==> src/rtl/enable_pulse_gen.sv <==
// enable_pulse_gen: synchronises and debounces a raw button level and emits a
// single-cycle enable strobe per accepted press, with optional auto-repeat
// while the button stays held.
module enable_pulse_gen #(
   parameter int DEBOUNCE_CYCLES = 4,
   parameter int REPEAT_DELAY    = 16,
   parameter int REPEAT_RATE     = 8,
   parameter int CNT_W           = 8
) (
   input  logic clk,
   input  logic reset,
   input  logic btn_in,
   input  logic repeat_en,
   output logic enable,
   output logic btn_state
);

   typedef enum logic [1:0] {
      IDLE        = 2'd0,
      DEB_PRESS   = 2'd1,
      HELD        = 2'd2,
      DEB_RELEASE = 2'd3
   } state_t;

   localparam logic [CNT_W-1:0] DEB_MAX = CNT_W'(DEBOUNCE_CYCLES);
   localparam logic [CNT_W-1:0] RD_MAX  = CNT_W'(REPEAT_DELAY);
   localparam logic [CNT_W-1:0] RR_MAX  = CNT_W'(REPEAT_RATE);
   localparam logic [CNT_W-1:0] ONE     = CNT_W'(1);

   // Two-flop synchroniser chain; stage gi samples sync_in[gi].
   logic [1:0] sync_reg;
   logic [1:0] sync_in;
   logic       btn_s;

   assign sync_in = {sync_reg[0], btn_in};
   assign btn_s   = sync_reg[1];

   genvar gi;
   generate
      for (gi = 0; gi < 2; gi++) begin : g_sync
         // Shift the raw level one stage further into the clock domain.
         always_ff @(posedge clk) begin
            if (reset) sync_reg[gi] <= 1'b0;
            else       sync_reg[gi] <= sync_in[gi];
         end
      end
   endgenerate

   state_t           state_reg, state_next;
   logic [CNT_W-1:0] dcnt_reg, dcnt_next;
   logic [CNT_W-1:0] rcnt_reg, rcnt_next;
   logic             rep_reg, rep_next;     // 1 once the first repeat has fired
   logic             enable_reg, enable_next;
   logic             btn_state_reg, btn_state_next;
   logic [CNT_W-1:0] rep_limit;
   logic [CNT_W-1:0] rcnt_inc;

   // The first repeat waits the long delay, later ones use the shorter rate.
   assign rep_limit = rep_reg ? RR_MAX : RD_MAX;
   assign rcnt_inc  = rcnt_reg + ONE;

   // State, counter and output registers.
   always_ff @(posedge clk) begin
      if (reset) begin
         state_reg     <= IDLE;
         dcnt_reg      <= '0;
         rcnt_reg      <= '0;
         rep_reg       <= 1'b0;
         enable_reg    <= 1'b0;
         btn_state_reg <= 1'b0;
      end else begin
         state_reg     <= state_next;
         dcnt_reg      <= dcnt_next;
         rcnt_reg      <= rcnt_next;
         rep_reg       <= rep_next;
         enable_reg    <= enable_next;
         btn_state_reg <= btn_state_next;
      end
   end

   // Next-state logic: debounce in both directions, repeat timing while held.
   always_comb begin
      state_next     = state_reg;
      dcnt_next      = dcnt_reg;
      rcnt_next      = rcnt_reg;
      rep_next       = rep_reg;
      enable_next    = 1'b0;
      btn_state_next = btn_state_reg;

      case (state_reg)
         IDLE: begin
            if (btn_s) begin
               state_next = DEB_PRESS;
               dcnt_next  = ONE;
            end
         end

         DEB_PRESS: begin
            if (!btn_s) begin
               state_next = IDLE;
               dcnt_next  = '0;
            end else if (dcnt_reg < DEB_MAX) begin
               dcnt_next = dcnt_reg + ONE;
            end else begin
               state_next     = HELD;
               enable_next    = 1'b1;
               btn_state_next = 1'b1;
               dcnt_next      = '0;
               rcnt_next      = '0;
               rep_next       = 1'b0;
            end
         end

         HELD: begin
            // A falling input takes priority over a repeat that would fire now.
            if (!btn_s) begin
               state_next = DEB_RELEASE;
               dcnt_next  = ONE;
            end else if (!repeat_en) begin
               rcnt_next = '0;
               rep_next  = 1'b0;
            end else if (rcnt_inc == rep_limit) begin
               enable_next = 1'b1;
               rcnt_next   = '0;
               rep_next    = 1'b1;
            end else begin
               rcnt_next = rcnt_inc;
            end
         end

         DEB_RELEASE: begin
            // A bounce back to high resumes holding without a new strobe.
            if (btn_s) begin
               state_next = HELD;
               dcnt_next  = '0;
               rcnt_next  = '0;
               rep_next   = 1'b0;
            end else if (dcnt_reg < DEB_MAX) begin
               dcnt_next = dcnt_reg + ONE;
            end else begin
               state_next     = IDLE;
               dcnt_next      = '0;
               btn_state_next = 1'b0;
            end
         end

         default: begin
            state_next = IDLE;
         end
      endcase
   end

   assign enable    = enable_reg;
   assign btn_state = btn_state_reg;

endmodule

==> config.mk <==
export PLATFORM = asap7
export DESIGN_NAME = enable_pulse_gen
export DESIGN_NICKNAME = d
export VERILOG_FILES = /design/src/rtl/enable_pulse_gen.sv
export SDC_FILE = /design/constraint.sdc
export NUM_CORES = 1
export LEC_CHECK = 0
export BUFFER_PORTS_ARGS = -buffer_cell BUFx4_ASAP7_75t_R
export CORE_MARGIN = 1
export CORE_UTILIZATION = 58
export CORNER = BC
export DETAILED_ROUTE_END_ITERATION = 6
export PLACE_DENSITY = 0.86
export SLEW_MARGIN = 10
export SYNTH_ARGS = -nofsm -noshare
export SYNTH_HDL_FRONTEND = slang
export SYNTH_SLANG_ARGS = --single-unit
==> constraint.sdc <==
# times in ps, capacitances in fF
create_clock -name clk -period 240 [get_ports clk]
set_input_delay 0 -clock clk [delete_from_list [all_inputs] [get_ports clk]]
set_output_delay 0 -clock clk [all_outputs]
set_load 2 [all_outputs]
==> impl_metrics.yaml, run 1 <==
status:
  outcome: "completed"
detailed_routing:
  wl_m4_um: 15
  dr.pass1.iters: 2
  drc: 0
  dr_wl_m3_um: 109
  wl_um: 215
  first_iter_violations: 24
  vias: 988
  route.detailed.wl_per_inst_um: 1.38
  antenna_left: 0
  drt-m2-wl_um: 85
  via_per_inst: 6.33
timing:
  grt_setup_unrepaired: "no"
  max_slew.worst_pin.slew_ps: 67.7
  min_period_over_period_pct: 80.0
  maxSlewViolCount: 0
  maxSlewHeadroom_pct: 78.9
  hold_viol_final: 0
  fmaxAchievable_mhz: 5210
  finalSetupViolCount: 0
  clock_skew_ps: 3.03
  setup-tns-final_ps: 0
  fin_crit_ps: 192
grt:
  grt_max_degree: 12
  grt.total_usage_pct: 6.02
  grt_pass1_wl_um: 387
  overflow: 0
  grt_pass1_vias: 887
power_and_ir_drop:
  power_leakage_nw: 9.62
  pwr_density_cell_mw_per_mm2: 12200
  irDropWorstVdd_mv: 5.26
flow_run:
  cap_violations: 0
floorplan:
  die-area_um2: 48.2
  die_w_um: 6.94
  core_area_um2: 23.9
  rows: 18
  die_h_um: 6.94
  pin_count: 6
  initial_core_util_pct: 59.3
synth:
  avgSynthCellArea_um2: 0.125
  ys_top_cells_by_area: "DFFHQNx1 (37%), AOI21x1 (8.2%), AO21x1 (5.6%)"
  yosys_warnings: 1
  yosys.area.top_type: "DFFHQNx1"
  ys_ff_latch: 18
  synth-async-reset-ratio_pct: 0
  syn_inst: 113
  synthFlopType: "DFFHQNx1"
  yosysSeqAreaShare_pct: 37.1
  synth_fp_nets: 117
  synth_area_um2: 14.2
  synth_cell_type_count: 28
  synth_top_area_share_pct: 37.1
min_path:
  min_path_cells: 4
  hold_path.class: "in2reg"
cts:
  cts_setup_buffers: 0
  cts-root-buf: "BUFx2"
  path_clk_slew_ps: 24
  clk_latency_ps: 34
  cts_resized: 0
  cts_made_buffers: 3
  cts_tree: "done"
  cts_buffer_depth: 2
  cts.sinks: 18
  htree_levels: 1
critical_path:
  crit_arrival_ps: 218
  path_class: "reg2reg"
  path_max_fanout: 7
  required_ps: 266
  critPathLaunchType: "flop"
  rr_worst_depth: 5
  end_kind: "flop"
finish:
  nets: 125
  stdcell_area_um2: 15.8
  area_growth_pct: 11.8
  diodes: 0
  largest_reg_flops: 8
  final_util_pct: 66.3
  drive_gt1_share_pct: 29.2
  final_cell_mix: "DFFHQNx1 (18), INVx1 (15), AOI21x1 (10)"
  layout.cells.most_common: "DFFHQNx1"
  nFillCells: 131
place:
  gp_congestion: 0.466
  port_buffers: 5
  place_area_um2: 15.2
  dp_hpwl_um: 156
per-layer routing:
metal / vias up / GRT usage, % / share of wire (%)
M1: 406 / - / -
M5: 0 / 1.83 / 1.9
M6: 0 / 0 / 0
M7: - / 0 / 0
M2: 526 / 13.5 / 40
M4: 11 / 2.04 / 7.0
M3: 45 / 12.0 / 51
cell usage after synthesis, types with 2 or more instances:
| cell type | count |
|---|---|
| NOR2x1 | 4 |
| OR4x2 | 3 |
| XNOR2x2 | 2 |
| AO21x1 | 9 |
| OA211x2 | 4 |
| BUFx2 | 5 |
| OA21x2 | 3 |
| AND2x2 | 4 |
| INVx1 | 15 |
| AOI21x1 | 10 |
| OR3x1 | 7 |
| NAND2x1 | 6 |
| OR4x1 | 3 |
| DFFHQNx1 | 18 |
| OR5x1 | 2 |
| AND4x1 | 2 |
| OR2x2 | 2 |
| OAI21x1 | 2 |
| AND3x1 | 3 |
cells by family (layout without fill, tap and decap cells):
kind of cell	Yosys count	in the layout	share of synthesized area (%)
flops	18	18	37.1
xor+xnor	3	3	3.40
compound gates	31	31	24.1
buf+inv	22	29	8.86
simple gates	39	39	26.6
through the flow:
stage	setup slack [ps]	std cells	hold slack, ps	total power, W
floorplan	56.3	113	2.15	0.000129
global placement	51.5	148	19.8	0.000132
detailed placement	49.7	148	19.8	0.000132
CTS	48.8	156	4.20	0.000193
global route	40.0	156	4.16	0.000197
finish	47.9	156	4.13	0.000192
critical path: stages (launching register included):
cell	delay, ps
DFFHQNx1	53
OR5x2	52
NAND2x2	15
AOI22x1	15
OR5x1	37
AOI21x1	9
worst paths after layout:
kind	start	endpoint	slack [ps]
max	rcnt_reg[1]	rcnt_reg[2]	48
min reg2reg	sync_in[1]	btn_s	34
min	btn_in	sync_in[1]	4
max reg2reg	rcnt_reg[1]	rcnt_reg[2]	48
power breakdown:
group	total, W	switching (W)	leakage [nW]	internal (W)
clock network	0.0000635	0.0000365	0.217	0.0000270
logic	0.0000126	0.00000572	6.44	0.00000685
registers	0.000116	0.00000217	2.96	0.000114
layout make-up:
cell class | instances | area, µm² | area share [%]
sequential | 18 | 5.25 | 33.1
timing repair buffer | 10 | 0.889 | 5.62
inverter | 15 | 0.656 | 4.14
tap | 36 | 1.05 | 6.63
clock buffer | 4 | 0.335 | 2.12
multi-input combinational | 73 | 7.65 | 48.3
timing repair:
| action | 4_1_cts | 5_1_grt |
|---|---|---|
| hold buffers | 4 | 0 |
| endpoints found under the hold margin | 11 | 0 |
| setup endpoints to repair | 0 | 0 |
(Power assumes the default switching activity.)
==> run 2, diff against run 1 <==
ABC_AREA = 1   (was not set)
CORE_UTILIZATION = 53   (was 58)
PLACE_DENSITY = 0.83   (was 0.86)
clock period = 157 ps   (was 240 ps; I/O delays follow)
==> impl_metrics.yaml, run 2 <==
status:
  outcome: "complete, but fails checks"
  violations: "hold timing, setup timing"
cts:
  cts_buffer_depth: 2
  clk_latency_ps: 34
  cts_tree: "done"
  cts-root-buf: "BUFx2"
  htree_levels: 1
  path_clk_slew_ps: 24
  cts.sinks: 18
  cts_made_buffers: 3
  cts_hold_buf: 5
timing:
  maxSlewViolCount: 0
  fmaxAchievable_mhz: 5690
  finalSetupViolCount: 8
  setup_ws_ps: -18.7
  hold_viol_final: 5
  clock_skew_ps: 2.34
  maxSlewHeadroom_pct: 86.2
  max_slew.worst_pin.slew_ps: 44.0
  grt_setup_unrepaired: "yes"
  min_period_over_period_pct: 112
  fin_crit_ps: 176
  hold_ws_ps: -19.9
  setup-tns-final_ps: -116
detailed_routing:
  antenna_left: 0
  routed.top_layer: "M5"
  first_iter_violations: 9
  drt-m2-wl_um: 108
  via_per_inst: 5.77
  route.detailed.wl_per_inst_um: 1.39
  dr.pass1.iters: 3
  wl_m4_um: 16
  wl_um: 276
  dr_wl_m3_um: 146
  drc: 0
  vias: 1142
grt:
  overflow: 0
  grt.total_usage_pct: 6.18
  grt_max_degree: 11
  grt_pass1_wl_um: 454
  grt_pass1_vias: 1063
critical_path:
  end_kind: "flop"
  crit_arrival_ps: 203
  path_max_fanout: 4
  required_ps: 184
  critPathLaunchType: "flop"
  path_class: "reg2reg"
min_path:
  hold_path.class: "in2reg"
synth:
  synth_cell_type_count: 27
  synth_area_um2: 15.6
  ys_top_cells_by_area: "DFFHQNx1 (34%), OA21x2 (6.6%), INVx1 (5.9%)"
  yosys_warnings: 1
  synth_most_common_cell: "INVx1"
  yosys.area.top_type: "DFFHQNx1"
  syn_inst: 122
  synthFlopType: "DFFHQNx1"
  synth_fp_nets: 126
  yosys-top-cells-count: "INVx1 (21), DFFHQNx1 (18), OA21x2 (10)"
  ys_ff_latch: 18
  synth_top_area_share_pct: 33.7
  yosysSeqAreaShare_pct: 33.7
  avgSynthCellArea_um2: 0.128
  synth-async-reset-ratio_pct: 0
finish:
  multi_input_area_um2: 9.45
  drive_gt1_share_pct: 56.3
  nFillCells: 129
  final_cell_mix: "BUFx3 (25), INVx1 (19), DFFHQNx1 (13)"
  layout.cells.most_common: "BUFx3"
  largest_reg_flops: 8
  diodes: 0
  seq_area_um2: 5.32
  area_growth_pct: 31.5
  nets: 165
place:
  gp_congestion: 0.496
  dp_hpwl_um: 221
  port_buffers: 5
floorplan:
  initial_core_util_pct: 56.7
  die_h_um: 7.42
  die_w_um: 7.42
  rows: 19
  pin_count: 6
  die-area_um2: 55.0
  core_area_um2: 27.4
power_and_ir_drop:
  pwr_density_cell_mw_per_mm2: 14300
  power_leakage_nw: 15.0
  irDropWorstVdd_mv: 5.34
flow_run:
  cap_violations: 0
## run 2: per-layer routing
metal | up-vias | track usage, %
M7 | - | 0
M6 | 0 | 0
M3 | 47 | 13.7
M2 | 624 | 12.8
M1 | 465 | -
M5 | 0 | 1.33
M4 | 6 | 1.81
## run 2: worst max-delay path, stage by stage, from the launching register on
cell,delay (ps)
DFFHQNx1,49
NOR2x2,15
NAND2x2,17
OAI21x1,11
NAND2x1,15
NAND2x2,12
NOR3x2,13
BUFx3,16
NAND3x1,8
AOI21x1,9
## run 2: kinds of logic after synthesis
family	synth area share (%)
compound gates	21.6
flops	33.7
simple gates	31.4
xor+xnor	5.25
buf+inv	7.97
## run 2: layout make-up
type / instances / area share, %
clock buffer: 4 / 1.64
multi-input combinational: 80 / 46.2
timing repair buffer: 36 / 15.7
tap: 38 / 5.42
inverter: 22 / 5.06
sequential: 18 / 26.0
## run 2: path summary, 6_finish.rpt
kind / depth (start not counted) / end / start / slack (ps)
min reg2reg: 1 / dcnt_reg[0] / dcnt_reg[0] / 48
max reg2reg: 9 / rep_reg / rcnt_reg[1] / -19
max: 9 / rep_reg / rcnt_reg[1] / -19
min: 2 / rep_reg / reset / -20
## run 2: per-stage QoR
| step | util (%) | cell area, µm² | setup WS [ps] | cells | power (W) |
|---|---|---|---|---|---|
| after floorplan | - | 15.8 | -18.4 | 122 | 0.000192 |
| after global placement | 69.5 | 19.1 | -21.5 | 184 | 0.000197 |
| after detailed placement | 69.5 | 19.1 | -25.1 | 184 | 0.000197 |
| after CTS | 73.7 | 20.2 | -19.0 | 196 | 0.000292 |
| after global routing | 74.6 | 20.5 | -26.0 | 198 | 0.000298 |
| final | 74.6 | 20.5 | -18.7 | 198 | 0.000292 |
## run 2: report_power, final
group          switching [W]  internal [W]
Combinational     0.00000857     0.0000103
Clock              0.0000568     0.0000413
Sequential        0.00000140      0.000173
Total              0.0000668      0.000225
## run 2: repair_timing
action | 4_1_cts | 5_1_grt
setup buffers | 3 | 3
pin swaps | 17 | 6
gates resized for setup | 4 | 3
hold endpoints to repair | 8 | 5
endpoints found under the setup margin | 7 | 10
==> run 3, diff against run 2 <==
CORE_UTILIZATION = 25   (was 53)
PLACE_DENSITY = 0.5   (was 0.83)
TNS_END_PERCENT = 20   (was not set)
clock period = 210 ps   (was 157 ps; I/O delays follow)
==> impl_metrics.yaml, run 3 (same netlist as run 2, synthesis figures left out) <==
power_and_ir_drop:
  power.switching_w: 0.0000496
  internal-power_w: 0.000166
  combPwrFrac_pct: 5.6
  pwr_density_cell_mw_per_mm2: 11800
  clkPwrFrac_pct: 34.2
  power.share.switching_pct: 23.0
  p_seq_share_pct: 60.3
  power_leakage_nw: 11.2
  irDropWorstVdd_mv: 2.11
detailed_routing:
  dr_wl_m3_um: 111
  route.detailed.wl_per_inst_um: 1.23
  via_per_inst: 5.07
  wl_m4_um: 14
  dr.pass1.iters: 2
  wl_um: 236
  drc: 0
  antenna_left: 0
  drt-m2-wl_um: 104
  first_iter_violations: 8
  vias: 974
  routed.top_layer: "M5"
finish:
  drive_gt1_share_pct: 38.2
  layout.cells.most_common: "INVx1"
  final_cell_mix: "INVx1 (21), DFFHQNx1 (18), OA21x2 (10)"
  area_growth_pct: 18.0
  diodes: 0
  final_cells: 192
  nets: 141
  largest_reg_flops: 8
cts:
  cts-root-buf: "BUFx2"
  cts.sinks: 18
  cts_made_buffers: 3
  cts_resized: 0
  cts_setup_buffers: 0
  path_clk_slew_ps: 25
  htree_levels: 1
  clk_latency_ps: 34
  cts_buffer_depth: 2
  cts_hold_buf: 4
  cts_tree: "done"
timing:
  fmaxAchievable_mhz: 5510
  hold_viol_final: 0
  min_period_over_period_pct: 86.4
  grt_setup_unrepaired: "no"
  finalSetupViolCount: 0
  clock_skew_ps: 3.00
  maxSlewHeadroom_pct: 84.4
  maxSlewViolCount: 0
  setup-tns-final_ps: 0
  max_slew.worst_pin.slew_ps: 49.9
  fin_crit_ps: 182
floorplan:
  rows: 28
  die_h_um: 9.89
  die_w_um: 9.89
  initial_core_util_pct: 26.3
  core_area_um2: 59.2
  die-area_um2: 97.8
  pin_count: 6
critical_path:
  crit_arrival_ps: 207
  path_max_fanout: 4
  rr_worst_depth: 8
  critPathLaunchType: "flop"
  cp-startpoint: "rcnt_reg[5]"
  path_class: "reg2reg"
  end_kind: "flop"
  required_ps: 235
  r2r_start: "rcnt_reg[5]"
grt:
  grt.total_usage_pct: 3.25
  grt_max_degree: 11
  grt_pass1_vias: 926
  overflow: 0
  grt_pass1_wl_um: 409
place:
  placed_cells: 184
  gp_congestion: 0.497
  port_buffers: 5
  dp_hpwl_um: 187
status:
  outcome: "completed"
flow_run:
  cap_violations: 0
min_path:
  min_path_cells: 4
  hold_path.class: "in2reg"
  min-delay-start: "reset"
[run 3: changes by cell type in the layout (fill, tap and decap cells not counted), sizes merged]
cell  previous run  this run
BUF             40        16
[run 3: power by group through the flow]
stage          sequential (W)   clock, W  combinational, W
2_1_floorplan        0.000136          0        0.00000753
3_3_place_gp         0.000136          0         0.0000105
3_5_place_dp         0.000136          0         0.0000105
4_1_cts              0.000130  0.0000765         0.0000122
5_1_grt              0.000130  0.0000795         0.0000127
6_report             0.000130  0.0000738         0.0000120
[run 3: layout make-up]
class,count,area (µm²)
fillers,284,40.8
multi-input cells,80,9.07
flip-flops and latches,18,5.25
well taps,56,1.63
repair buffers,12,1.06
inverters,22,1.01
clock buffers,4,0.335
[run 3: final timing paths]
check / to / slack [ps]
setup / recovery: rcnt_reg[3] / 28
hold / removal: rcnt_reg[1] / 0.6
setup reg to reg: rcnt_reg[3] / 28
hold reg to reg: btn_s / 34
[run 3: stage by stage]
step	util, %	hold slack [ps]	cell area [µm²]	setup WS, ps	power, W
2_1_floorplan	-	2.15	15.6	28.9	0.000143
5_1_grt	31.0	0.501	18.4	19.3	0.000223
3_5_place_dp	30.0	19.1	17.7	28.3	0.000146
4_1_cts	31.0	0.707	18.4	27.2	0.000219
6_report	31.0	0.618	18.4	28.5	0.000216
3_3_place_gp	30.0	18.9	17.7	29.3	0.000146
[run 3: worst max-delay path: stages, from the launching register on]
cell and delay [ps]:
DFFHQNx1 58, NOR3x1 23, NAND2x1 17, NAND2x1 11
NAND2x2 15, NOR3x2 15, NOR2x2 13, NAND2x1 9
AOI21x1 9
[run 3: layer usage]
| layer | up-vias | track usage, % |
|---|---|---|
| M7 | - | 0 |
| M2 | 515 | 7.41 |
| M5 | 0 | 1.12 |
| M1 | 417 | - |
| M3 | 35 | 6.31 |
| M4 | 7 | 0.992 |
| M6 | 0 | 0 |
